## config.mk

```make
export PLATFORM = asap7
export DESIGN_NAME = neuron_weight_reader
export DESIGN_NICKNAME = d
export VERILOG_FILES = /design/src/rtl/nn_fixed_pkg.sv /design/src/rtl/fx_mac.sv /design/src/rtl/neuron_weight_reader.sv
export SDC_FILE = /design/constraint.sdc
export NUM_CORES = 1
export LEC_CHECK = 0
export ABC_CLOCK_PERIOD_IN_PS = 1660
export BUFFER_PORTS_ARGS = -buffer_cell BUFx4_ASAP7_75t_R
export CELL_PAD_IN_SITES_DETAIL_PLACEMENT = 1
export CELL_PAD_IN_SITES_GLOBAL_PLACEMENT = 2
export CORE_ASPECT_RATIO = 0.9
export CORE_MARGIN = 1.2
export CORE_UTILIZATION = 42
export CORNER = WC
export DETAILED_ROUTE_END_ITERATION = 10
export PLACE_DENSITY_LB_ADDON = 0.1
export SYNTH_ARGS = -nofsm -noshare
export SYNTH_HDL_FRONTEND = slang
export SYNTH_HIERARCHICAL = 1
export SYNTH_MINIMUM_KEEP_SIZE = 0
export SYNTH_SLANG_ARGS = --single-unit
```

## constraint.sdc

```tcl
# times in ps, capacitances in fF
create_clock -name clk -period 1660 [get_ports clk]
set_input_delay 0 -clock clk [delete_from_list [all_inputs] [get_ports clk]]
set_output_delay 0 -clock clk [all_outputs]
set_load 1 [all_outputs]
```

## src/rtl/nn_fixed_pkg.sv

```systemverilog
// Shared fixed-point helpers for the neuron layers: word/accumulator sizing,
// the sequencer state enum and the round-and-saturate step.
package nn_fixed_pkg;

  localparam int MAX_W     = 32;
  localparam int MAX_ACC_W = 64;

  typedef enum logic [2:0] {IDLE, FETCH, DRAIN, ROUND, DONE} state_t;

  function automatic int word_width(input int int_bits, input int frc_bits);
    return int_bits + frc_bits;
  endfunction

  function automatic int acc_width(input int w, input int num_inputs);
    return 2 * w + $clog2(num_inputs + 1);
  endfunction

  // Callers sign-extend acc to MAX_ACC_W and truncate the result to their word width.
  function automatic logic signed [MAX_W-1:0] sat_round(
    input logic signed [MAX_ACC_W-1:0] acc,
    input int                          frc_bits,
    input int                          w,
    input logic                        relu
  );
    logic signed [MAX_ACC_W-1:0] one;
    logic signed [MAX_ACC_W-1:0] half;
    logic signed [MAX_ACC_W-1:0] r;
    logic signed [MAX_ACC_W-1:0] hi;
    logic signed [MAX_ACC_W-1:0] lo;
    one  = {{(MAX_ACC_W-1){1'b0}}, 1'b1};
    half = one <<< (frc_bits - 1);
    r    = (acc + half) >>> frc_bits;
    hi   = (one <<< (w - 1)) - one;
    lo   = -(one <<< (w - 1));
    if (r > hi)
      r = hi;
    else if (r < lo)
      r = lo;
    if (relu && r[MAX_ACC_W-1])
      r = '0;
    return r[MAX_W-1:0];
  endfunction

endpackage

```

## src/rtl/fx_mac.sv

```systemverilog
// Registered signed multiply-accumulate; add_bias folds a in at product scale
// so a bias word lines up with the 2*FRC_BITS fractional point of the products.
module fx_mac
  import nn_fixed_pkg::*;
#(
  parameter int W        = 12,
  parameter int FRC_BITS = 7,
  parameter int ACC_W    = 34
) (
  input  logic                    clk,
  input  logic                    rst,
  input  logic                    clr,
  input  logic                    en,
  input  logic                    add_bias,
  input  logic signed [W-1:0]     a,
  input  logic signed [W-1:0]     b,
  output logic signed [ACC_W-1:0] acc
);

  localparam int PW = 2 * W;

  logic signed [PW-1:0]    prod;
  logic signed [ACC_W-1:0] prod_ext;
  logic signed [ACC_W-1:0] bias_ext;
  logic signed [ACC_W-1:0] addend;

  assign prod     = PW'(a) * PW'(b);
  assign prod_ext = ACC_W'(prod);
  assign bias_ext = ACC_W'(a) <<< FRC_BITS;
  assign addend   = add_bias ? bias_ext : prod_ext;

  always_ff @(posedge clk or posedge rst) begin
    if (rst)
      acc <= '0;
    else if (clr)
      acc <= '0;
    else if (en)
      acc <= acc + addend;
  end

endmodule

```

## src/rtl/neuron_weight_reader.sv

```systemverilog
// One output neuron: walks its weight ROM and the activation buffer in lockstep,
// accumulates the dot product plus bias, then hands back a rounded, saturated word.
module neuron_weight_reader
  import nn_fixed_pkg::*;
#(
  parameter int  INT_BITS   = 5,
  parameter int  FRC_BITS   = 7,
  parameter int  NUM_INPUTS = 784,
  parameter int  RELU       = 0,
  localparam int W          = word_width(INT_BITS, FRC_BITS),
  localparam int ACC_W      = acc_width(W, NUM_INPUTS)
) (
  input  logic                clk,
  input  logic                rst,
  input  logic                start,
  output logic                busy,
  output logic [9:0]          rd_addr,
  input  logic signed [W-1:0] w_data,
  input  logic signed [W-1:0] x_data,
  output logic signed [W-1:0] res_data,
  output logic                res_valid,
  input  logic                res_ready
);

  localparam logic [9:0] BIAS_ADDR = 10'(NUM_INPUTS);

  state_t                  state;
  state_t                  next_state;
  logic [9:0]              addr_next;
  logic                    mac_clr;
  logic                    load_res;
  logic                    tap_valid;
  logic                    tap_bias;
  logic signed [ACC_W-1:0] acc;

  always_comb begin
    next_state = state;
    addr_next  = rd_addr;
    mac_clr    = 1'b0;
    load_res   = 1'b0;
    case (state)
      IDLE: begin
        if (start) begin
          next_state = FETCH;
          addr_next  = '0;
          mac_clr    = 1'b1;
        end
      end
      FETCH: begin
        if (rd_addr == BIAS_ADDR) begin
          next_state = DRAIN;
          addr_next  = '0;
        end else begin
          addr_next = rd_addr + 10'd1;
        end
      end
      DRAIN: next_state = ROUND;
      ROUND: begin
        next_state = DONE;
        load_res   = 1'b1;
      end
      DONE: begin
        if (res_ready)
          next_state = IDLE;
      end
      default: next_state = IDLE;
    endcase
  end

  // Tap flags trail the address by one cycle to line up with the ROM/buffer read latency.
  always_ff @(posedge clk or posedge rst) begin
    if (rst) begin
      state     <= IDLE;
      rd_addr   <= '0;
      tap_valid <= 1'b0;
      tap_bias  <= 1'b0;
      res_data  <= '0;
      res_valid <= 1'b0;
    end else begin
      state     <= next_state;
      rd_addr   <= addr_next;
      tap_valid <= (state == FETCH);
      tap_bias  <= (state == FETCH) && (rd_addr == BIAS_ADDR);
      if (load_res) begin
        res_data  <= W'(sat_round(MAX_ACC_W'(acc), FRC_BITS, W, RELU != 0));
        res_valid <= 1'b1;
      end else if (state == DONE && res_ready) begin
        res_valid <= 1'b0;
      end
    end
  end

  assign busy = (state != IDLE);

  fx_mac #(
    .W        (W),
    .FRC_BITS (FRC_BITS),
    .ACC_W    (ACC_W)
  ) u_mac (
    .clk      (clk),
    .rst      (rst),
    .clr      (mac_clr),
    .en       (tap_valid),
    .add_bias (tap_bias),
    .a        (w_data),
    .b        (x_data),
    .acc      (acc)
  );

endmodule
```

==> results of run 1 <==
-- final timing paths --
check / start / to / slack (ps) / cells past startpoint
worst max-delay path: w_data[3] / u_mac/acc[28] / 177 / 27
worst min-delay path: start / u_mac/acc[32] / 8 / 4
worst max register to register: tap_bias / u_mac/acc[28] / 318 / 26
worst min register to register: rd_addr[9] / rd_addr[9] / 85 / 1
max in group asynchronous: rst / u_mac/acc[30] / 1566 / 5
min in group asynchronous: rst / u_mac/acc[4] / 13 / 5
-- state kept, by name (all words and copies together), names as in the netlist --
name / flops
state: 3
u_mac/acc: 34
res_data: 12
tap_valid: 1
tap_bias: 1
res_valid: 1
rd_addr: 10
-- repair_timing --
action                                 4_1_cts  5_1_grt
setup buffers                                0        0
hold buffers                                 8        0
endpoints found under the hold margin       41        0
resized for setup                            0        0
-- critical path, delay by kind of cell --
kind            cells  cell delay (ps)
fa+ha+maj           8              680
compound gates      8              366
buf+inv             5              183
xor+xnor            3              177
simple gates        3              133
-- stage by stage --
stage               hold slack (ps)  area (µm²)  std cells  worst slack [ps]
floorplan                      10.6         169       1481               146
global placement               36.4         172       1589              87.8
detailed placement             36.8         172       1589              72.2
CTS                            6.86         174       1612               175
global route                   7.62         174       1612              96.2
finish                         8.16         174       1612               177
-- final cells by class --
type                            instances  area share, %
Sequential cell                        62           13.5
Tie cell                               62           1.56
Timing Repair Buffer                   68           3.71
Inverter                              242           6.14
Clock buffer                           12          0.714
Clock inverter                          3          0.143
Tap cell                              138           2.32
Multi-Input combinational cell       1025           71.9
-- per-layer routing --
| layer | GRT usage [%] | wire (µm) | up-vias |
|---|---|---|---|
| M7 | 0 | 0 | - |
| M6 | 0 | 0 | 0 |
| M5 | 1.14 | 36 | 0 |
| M4 | 0.808 | 151 | 25 |
| M3 | 17.7 | 1760 | 332 |
| M2 | 22.0 | 1530 | 6767 |
| M1 | - | - | 4309 |
==> results.md, run 1 <==
- Worst relative slew slack: 7.22%
- Die X: 23.4 µm
- Avg Cell Area, Syn: 0.117 µm²
- Global-route wire length before repair: 5670 µm
- Worst-path fanout max: 12
- Most common cell after layout, fill and taps aside: INVx1
- Clock Pin Slew Worst Setup and Hold Paths: 33 ps
- Ports: 52
- Setup crit start kind: input pin
- Period minus WS final: 1483 ps
- Slowest library cell on the worst path: FAx1
- Synthesized instance count: 1,421
- H-tree depth: 3
- Critical Path AT: 1543 ps
- Max-slew violations: 0
- Core Rows: 69
- DRC: 0
- First DRT Iteration DRCs: 284
- Final GP Congestion: 0.567
- Vias in the first global route: 10,900
- Area of the multi-input gates: 125 µm²
- Total track usage: 8.62%
- Clock skew: 6.52 ps
- Largest net degree at the start of global routing: 35
- Post-DP HPWL: 2860 µm
- Worst path required time: 1720 ps
- Share of layout cells above drive strength 1: 39.3%
- Fin nets: 1,615
- Post-layout util: 44.6%
- Number of routed nets with antenna violations: 0
- Cell area after synthesis: 166 µm²
- Hold Crit Class: input pin to flip-flop
- Final Hold Viols: 0
- Fill count: 2,640
- Deepest clock path buffer count: 2
- GRT overflow: 0
- Setup TNS Final: 0 ps
- Area Growth Syn to Fin: 4.48%
- CTS sink cnt: 62
- Crit. End Element: flip-flop
- Diodes inserted: 0
- DRT Pass-1 Iters: 4
- IO Port Bufs: 51
- Final Setup Violations: 0
- Via count: 11,400
- Most frequent cells in the layout: 238 x INVx1, 186 x AND2x2, 117 x FAx1
- Wirelength per Cell: 2.16 µm
- Vias per cell: 7.09
- YS warnings: 33
- CTS tree: built
- RSZ-0062 raised after global routing: no
- WL final: 3480 µm
- Max_cap viols: 0
- Period utilization: 89.4%
- Initial core utilization: 42.7%
- Fmax: 674 MHz
- Die Y: 21.3 µm
- Root buf cell: BUFx4
- Slew @ Worst Pin: 297 ps
- Clock latency at the later pin of the worst-skew pair: 92 ps
- Crit Path Category: input pin to flip-flop
- Core area: 389 µm²
- Status: completed
- Sequential Area: 23.5 µm²
- Crit path largest cell delay: 202 ps
- Die Area: 497 µm²
- Num CTS Buffers: 9
- Most used cell, CP: FAx1
Power of run 1 is left out: the tool's default activity adds up to more than one toggle a clock period on the data nets, which glitch-free logic cannot reach.
==> run 2, diff against run 1 <==
--- a/config.mk
+++ b/config.mk
@@ -15,6 +15,7 @@
 export CORNER = WC
 export DETAILED_ROUTE_END_ITERATION = 10
 export PLACE_DENSITY_LB_ADDON = 0.1
+export RECOVER_POWER = 50
 export SYNTH_ARGS = -nofsm -noshare
 export SYNTH_HDL_FRONTEND = slang
 export SYNTH_HIERARCHICAL = 1
==> results.md, run 2 (same netlist as run 1, synthesis figures left out) <==
- Status: completed (unchanged)
- First DRT Iteration DRCs: 284 (unchanged)
- Deepest clock path buffer count: 2 (unchanged)
- Die Y: 21.3 µm (unchanged)
- Clock latency at the later pin of the worst-skew pair: 92 ps (about the same)
- Number of routed nets with antenna violations: 0 (unchanged)
- Top flop regs: u_mac/acc: 34 flops, res_data: 12 flops, rd_addr: 10 flops (unchanged)
- Global-route wire length before repair: 5670 µm (unchanged)
- Crit. End Element: flip-flop (unchanged)
- Vias in the first global route: 10,900 (unchanged)
- Max-slew violations: 0 (unchanged)
- Worst relative slew slack: 7.22% (unchanged)
- Via count: 11,400 (unchanged)
- Root buf cell: BUFx4 (unchanged)
- CTS tree: built (unchanged)
- Period minus WS final: 1483 ps (unchanged)
- Final Cell Area: 174 µm² (about the same)
- Initial core utilization: 42.7% (unchanged)
- GRT Max-Usage Layer: M2 (unchanged)
- Fin nets: 1,615 (unchanged)
- Final Hold Viols: 0 (unchanged)
- Worst-path fanout max: 12 (unchanged)
- Setup crit start kind: input pin (unchanged)
- GRT overflow: 0 (unchanged)
- Critical Path AT: 1543 ps (about the same)
- Setup TNS Final: 0 ps (unchanged)
- Number of flip-flops in the largest register: 34 (unchanged)
- RSZ-0062 raised after global routing: no (unchanged)
- Crit Path Category: input pin to flip-flop (unchanged)
- Vias per cell: 7.09 (unchanged)
- Post-cts resize count: 0 (unchanged)
- WL final: 3480 µm (unchanged)
- Diodes inserted: 0 (unchanged)
- Die X: 23.4 µm (unchanged)
- H-tree depth: 3 (unchanged)
- Die Area: 497 µm² (unchanged)
- Largest net degree at the start of global routing: 35 (unchanged)
- Core area: 389 µm² (unchanged)
- Area Growth Syn to Fin: 4.47% (was 4.48%)
- Ports: 52 (unchanged)
- Final GP Congestion: 0.567 (unchanged)
- GR Util M4: 0.808% (unchanged)
- DRT Pass-1 Iters: 4 (unchanged)
- IO Port Bufs: 51 (unchanged)
- Clock skew: 6.52 ps (unchanged)
- Share of layout cells above drive strength 1: 39.3% (about the same)
- Worst path required time: 1720 ps (about the same)
- DRC: 0 (unchanged)
- Most frequent cells in the layout: 239 x INVx1, 186 x AND2x2, 117 x FAx1 (was 238 x INVx1, 186 x AND2x2, 117 x FAx1)
- Num CTS Buffers: 9 (unchanged)
- GRT M3 Usage: 17.7% (unchanged)
- Fill count: 2,640 (unchanged)
- Reg with most FFs: u_mac/acc (unchanged)
- Slew @ Worst Pin: 297 ps (unchanged)
- CTS sink cnt: 62 (unchanged)
- Clock Pin Slew Worst Setup and Hold Paths: 33 ps (about the same)
- Total track usage: 8.62% (unchanged)
- Final Setup Violations: 0 (unchanged)
- Core Rows: 69 (unchanged)
- Hold Crit Class: input pin to flip-flop (unchanged)
- Wirelength per Cell: 2.16 µm (unchanged)
- Post-DP HPWL: 2860 µm (unchanged)
- Period utilization: 89.4% (unchanged)
- Max_cap viols: 0 (unchanged)
- Placed instance area: 172 µm² (unchanged)
- Global-route track usage on M2: 22.0% (unchanged)
- Most common cell after layout, fill and taps aside: INVx1 (unchanged)
- Fmax: 674 MHz (unchanged)
[run 2: through the flow]
| step | cells | setup WS, ps | hold WS (ps) | utilization, % |
|---|---|---|---|---|
| 2_1_floorplan | 1481 | 146 | 10.6 | - |
| 3_3_place_gp | 1589 | 87.8 | 36.4 | 44.1 |
| 3_5_place_dp | 1589 | 72.2 | 36.8 | 44.1 |
| 4_1_cts | 1612 | 175 | 6.86 | 44.6 |
| 5_1_grt | 1612 | 96.2 | 7.62 | 44.6 |
| 6_report | 1612 | 177 | 8.16 | 44.6 |
[run 2: critical path: stages]
cell and delay, ps:
BUFx4 49, AND2x2 44, FAx1 66, INVx1 31, FAx1 122, XOR2x2 81, FAx1 58, INVx1 31
FAx1 202, INVx1 42, FAx1 73, XNOR2x1 54, XNOR2x1 42, AO21x1 53, FAx1 54, INVx1 30
MAJx2 51, AO221x1 47, AO21x1 37, OA22x2 47, OA21x2 44, OA211x2 61, MAJx2 55, OAI21x1 36
OR5x1 51, AND3x1 38, AO221x1 41
[run 2: what timing repair did]
action	CTS	global route
hold buffers	8	0
endpoints found under the hold margin	41	0
endpoints found under the setup margin	0	0
setup buffers	0	0
[run 2: routing by layer]
layer / vias to the layer above / wire length (µm)
M2: 6767 / 1530
M5: 0 / 36
M1: 4309 / -
M3: 332 / 1760
M4: 25 / 151
M7: - / 0
M6: 0 / 0
[run 2: final timing paths]
check                           start             to  slack, ps  cells past startpoint
setup / recovery            w_data[3]  u_mac/acc[28]        177                     27
hold / removal                  start  u_mac/acc[32]          8                      4
setup reg to reg             tap_bias  u_mac/acc[28]        318                     26
hold reg to reg            rd_addr[9]     rd_addr[9]         85                      1
max in group asynchronous         rst  u_mac/acc[30]       1558                      5
min in group asynchronous         rst       tap_bias         17                      4
[run 2: layout make-up]
cell class	count	area, µm²	share of cell area (%)
flip-flops and latches	62	23.5	13.5
well taps	138	4.02	2.32
inverters	242	10.6	6.13
repair buffers	68	6.44	3.71
clock inverters	3	0.248	0.143
multi-input cells	1025	125	71.9
clock buffers	12	1.24	0.714
tie cells	62	2.71	1.56
Power of run 2 is left out for the same reason.
==> run 3, diff against run 2 <==
==> constraint.sdc (replaced) <==
# times in ps, capacitances in fF
create_clock -name clk -period 1660 [get_ports clk]
set_input_delay 166 -clock clk [delete_from_list [all_inputs] [get_ports clk]]
set_output_delay 166 -clock clk [all_outputs]
set_load 1 [all_outputs]
==> results.md, run 3 (same netlist as run 1, synthesis figures left out) <==
- Clock Pin Slew Worst Setup and Hold Paths: 35 ps (was 33 ps)
- Critical Path AT: 1629 ps (was 1543 ps)
- RSZ-0062 raised after global routing: no (unchanged)
- Layout Cells excl Fill: 1,664 (was 1,612)
- DRT Pass-1 Iters: 4 (unchanged)
- GRT overflow: 0 (unchanged)
- Vias in the first global route: 11,300 (was 10,900)
- Final Hold Viols: 0 (unchanged)
- Core area: 389 µm² (unchanged)
- Cell count after placement: 1,647 (was 1,589)
- Core Rows: 69 (unchanged)
- Initial core utilization: 42.7% (unchanged)
- Hold Crit Class: flip-flop to flip-flop (was input pin to flip-flop)
- Die Y: 21.3 µm (unchanged)
- Diodes inserted: 0 (unchanged)
- Area of the multi-input gates: 125 µm² (unchanged)
- Clock skew: 7.09 ps (was 6.52 ps)
- Worst path required time: 1722 ps (was 1720 ps)
- Most frequent cells in the layout: 239 x INVx1, 186 x AND2x2, 117 x FAx1 (unchanged)
- Final GP Congestion: 0.567 (about the same)
- WL final: 3580 µm (was 3480 µm)
- Total track usage: 8.79% (was 8.62%)
- Worst relative slew slack: 16.0% (was 7.22%)
- Number of routed nets with antenna violations: 0 (unchanged)
- Fin nets: 1,666 (was 1,615)
- Share of layout cells above drive strength 1: 41.3% (was 39.3%)
- Final Cell Area: 178 µm² (was 174 µm²)
- Worst-path fanout max: 10 (was 12)
- Placed instance area: 176 µm² (was 172 µm²)
- H-tree depth: 3 (unchanged)
- Status: completed (unchanged)
- Die X: 23.4 µm (unchanged)
- DRC: 0 (unchanged)
- Slew @ Worst Pin: 269 ps (was 297 ps)
- Via count: 11,700 (was 11,400)
- Vias per cell: 7.03 (was 7.09)
- CTS sink cnt: 62 (unchanged)
- Most common cell after layout, fill and taps aside: INVx1 (unchanged)
- Max-slew violations: 0 (unchanged)
- Hold_buf cts: 0 (was 8)
- Area Growth Syn to Fin: 7.18% (was 4.47%)
- Global-route wire length before repair: 5790 µm (was 5670 µm)
- Post-DP HPWL: 3000 µm (was 2860 µm)
- Wirelength per Cell: 2.15 µm (was 2.16 µm)
- Ports: 52 (unchanged)
- Deepest clock path buffer count: 2 (unchanged)
- Setup crit start kind: input pin (unchanged)
- Number of flip-flops in the largest register: 34 (unchanged)
- CTS tree: built (unchanged)
- Crit Path Category: input pin to flip-flop (unchanged)
- Fmax: 638 MHz (was 674 MHz)
- Num CTS Buffers: 9 (unchanged)
- Setup TNS Final: 0 ps (unchanged)
- IO Port Bufs: 51 (unchanged)
- Die Area: 497 µm² (unchanged)
- M4 Wirelength: 171 µm (was 151 µm)
- Max_cap viols: 0 (unchanged)
- DRT M2 WL: 1560 µm (was 1530 µm)
- M3 WL: 1810 µm (was 1760 µm)
- Hold_ws: 80.5 ps (was 8.16 ps)
- Clock latency at the later pin of the worst-skew pair: 93 ps (was 92 ps)
- Period minus WS final: 1567 ps (was 1483 ps)
- Top flop regs: u_mac/acc: 34 flops, res_data: 12 flops, rd_addr: 10 flops (unchanged)
- Crit. End Element: flip-flop (unchanged)
- Largest net degree at the start of global routing: 32 (was 35)
- Root buf cell: BUFx4 (unchanged)
- Fill count: 2,677 (was 2,640)
- First DRT Iteration DRCs: 272 (was 284)
- Period utilization: 94.4% (was 89.4%)
- Sequential Area: 23.5 µm² (unchanged)
- Final Setup Violations: 0 (unchanged)
- Reg with most FFs: u_mac/acc (unchanged)
## run 3: cell types whose count changed in the layout (fill, tap and decap cells not counted), sizes merged
cell / delta
BUF: +52
## run 3: repair_timing
| action | 4_1_cts | 5_1_grt |
|---|---|---|
| gates resized for setup | 0 | 0 |
| setup endpoints to repair | 0 | 2 |
| setup buffers | 0 | 1 |
## run 3: layer usage
metal	global-route usage [%]	vias up	part of all wire, %
M7	0	-	0
M6	0	0	0
M5	1.18	0	0.90
M4	0.863	33	4.8
M3	18.0	375	51
M2	22.5	6880	44
M1	-	4415	-
## run 3: per-stage QoR
step | setup slack [ps] | utilization, %
6_report | 93.0 | 45.8
3_5_place_dp | -34.0 | 45.2
4_1_cts | 70.2 | 45.7
2_1_floorplan | 3.58 | -
5_1_grt | 36.4 | 45.8
3_3_place_gp | -20.1 | 45.2
## run 3: cell type report
| type | count | area share [%] |
|---|---|---|
| Multi-Input combinational cell | 1025 | 70.1 |
| Timing Repair Buffer | 119 | 5.93 |
| Inverter | 242 | 5.97 |
| Sequential cell | 62 | 13.2 |
| Clock buffer | 13 | 0.900 |
| Tie cell | 62 | 1.52 |
| Tap cell | 138 | 2.26 |
| Clock inverter | 3 | 0.156 |
## run 3: final timing paths
| path | start | to | slack, ps | depth (start not counted) |
|---|---|---|---|---|
| setup / recovery | w_data[6] | u_mac/acc[30] | 93 | 26 |
| hold / removal | rd_addr[9] | rd_addr[9] | 81 | 1 |
| setup reg to reg | tap_bias | u_mac/acc[30] | 350 | 26 |
| hold reg to reg | rd_addr[9] | rd_addr[9] | 81 | 1 |
| max in group asynchronous | rst | u_mac/acc[19] | 1356 | 3 |
| min in group asynchronous | rst | u_mac/acc[4] | 132 | 2 |
## run 3: worst max-delay path, stage by stage
cell     delay (ps)
BUFx4            38
BUFx2            51
AND2x2           45
FAx1             93
FAx1            114
FAx1             81
INVx1            34
FAx1             62
INVx1            31
FAx1            167
BUFx2            59
OAI22x1          22
OA211x2          64
AOI21x1          18
OA211x2          56
OR4x1            56
OA211x2          65
MAJx2            47
MAJx2            43
OR2x2            35
OA211x2          63
MAJx2            54
OAI21x1          36
AND4x1           63
OA21x2           39
OR3x1            22
Power of run 3 is left out for the same reason.
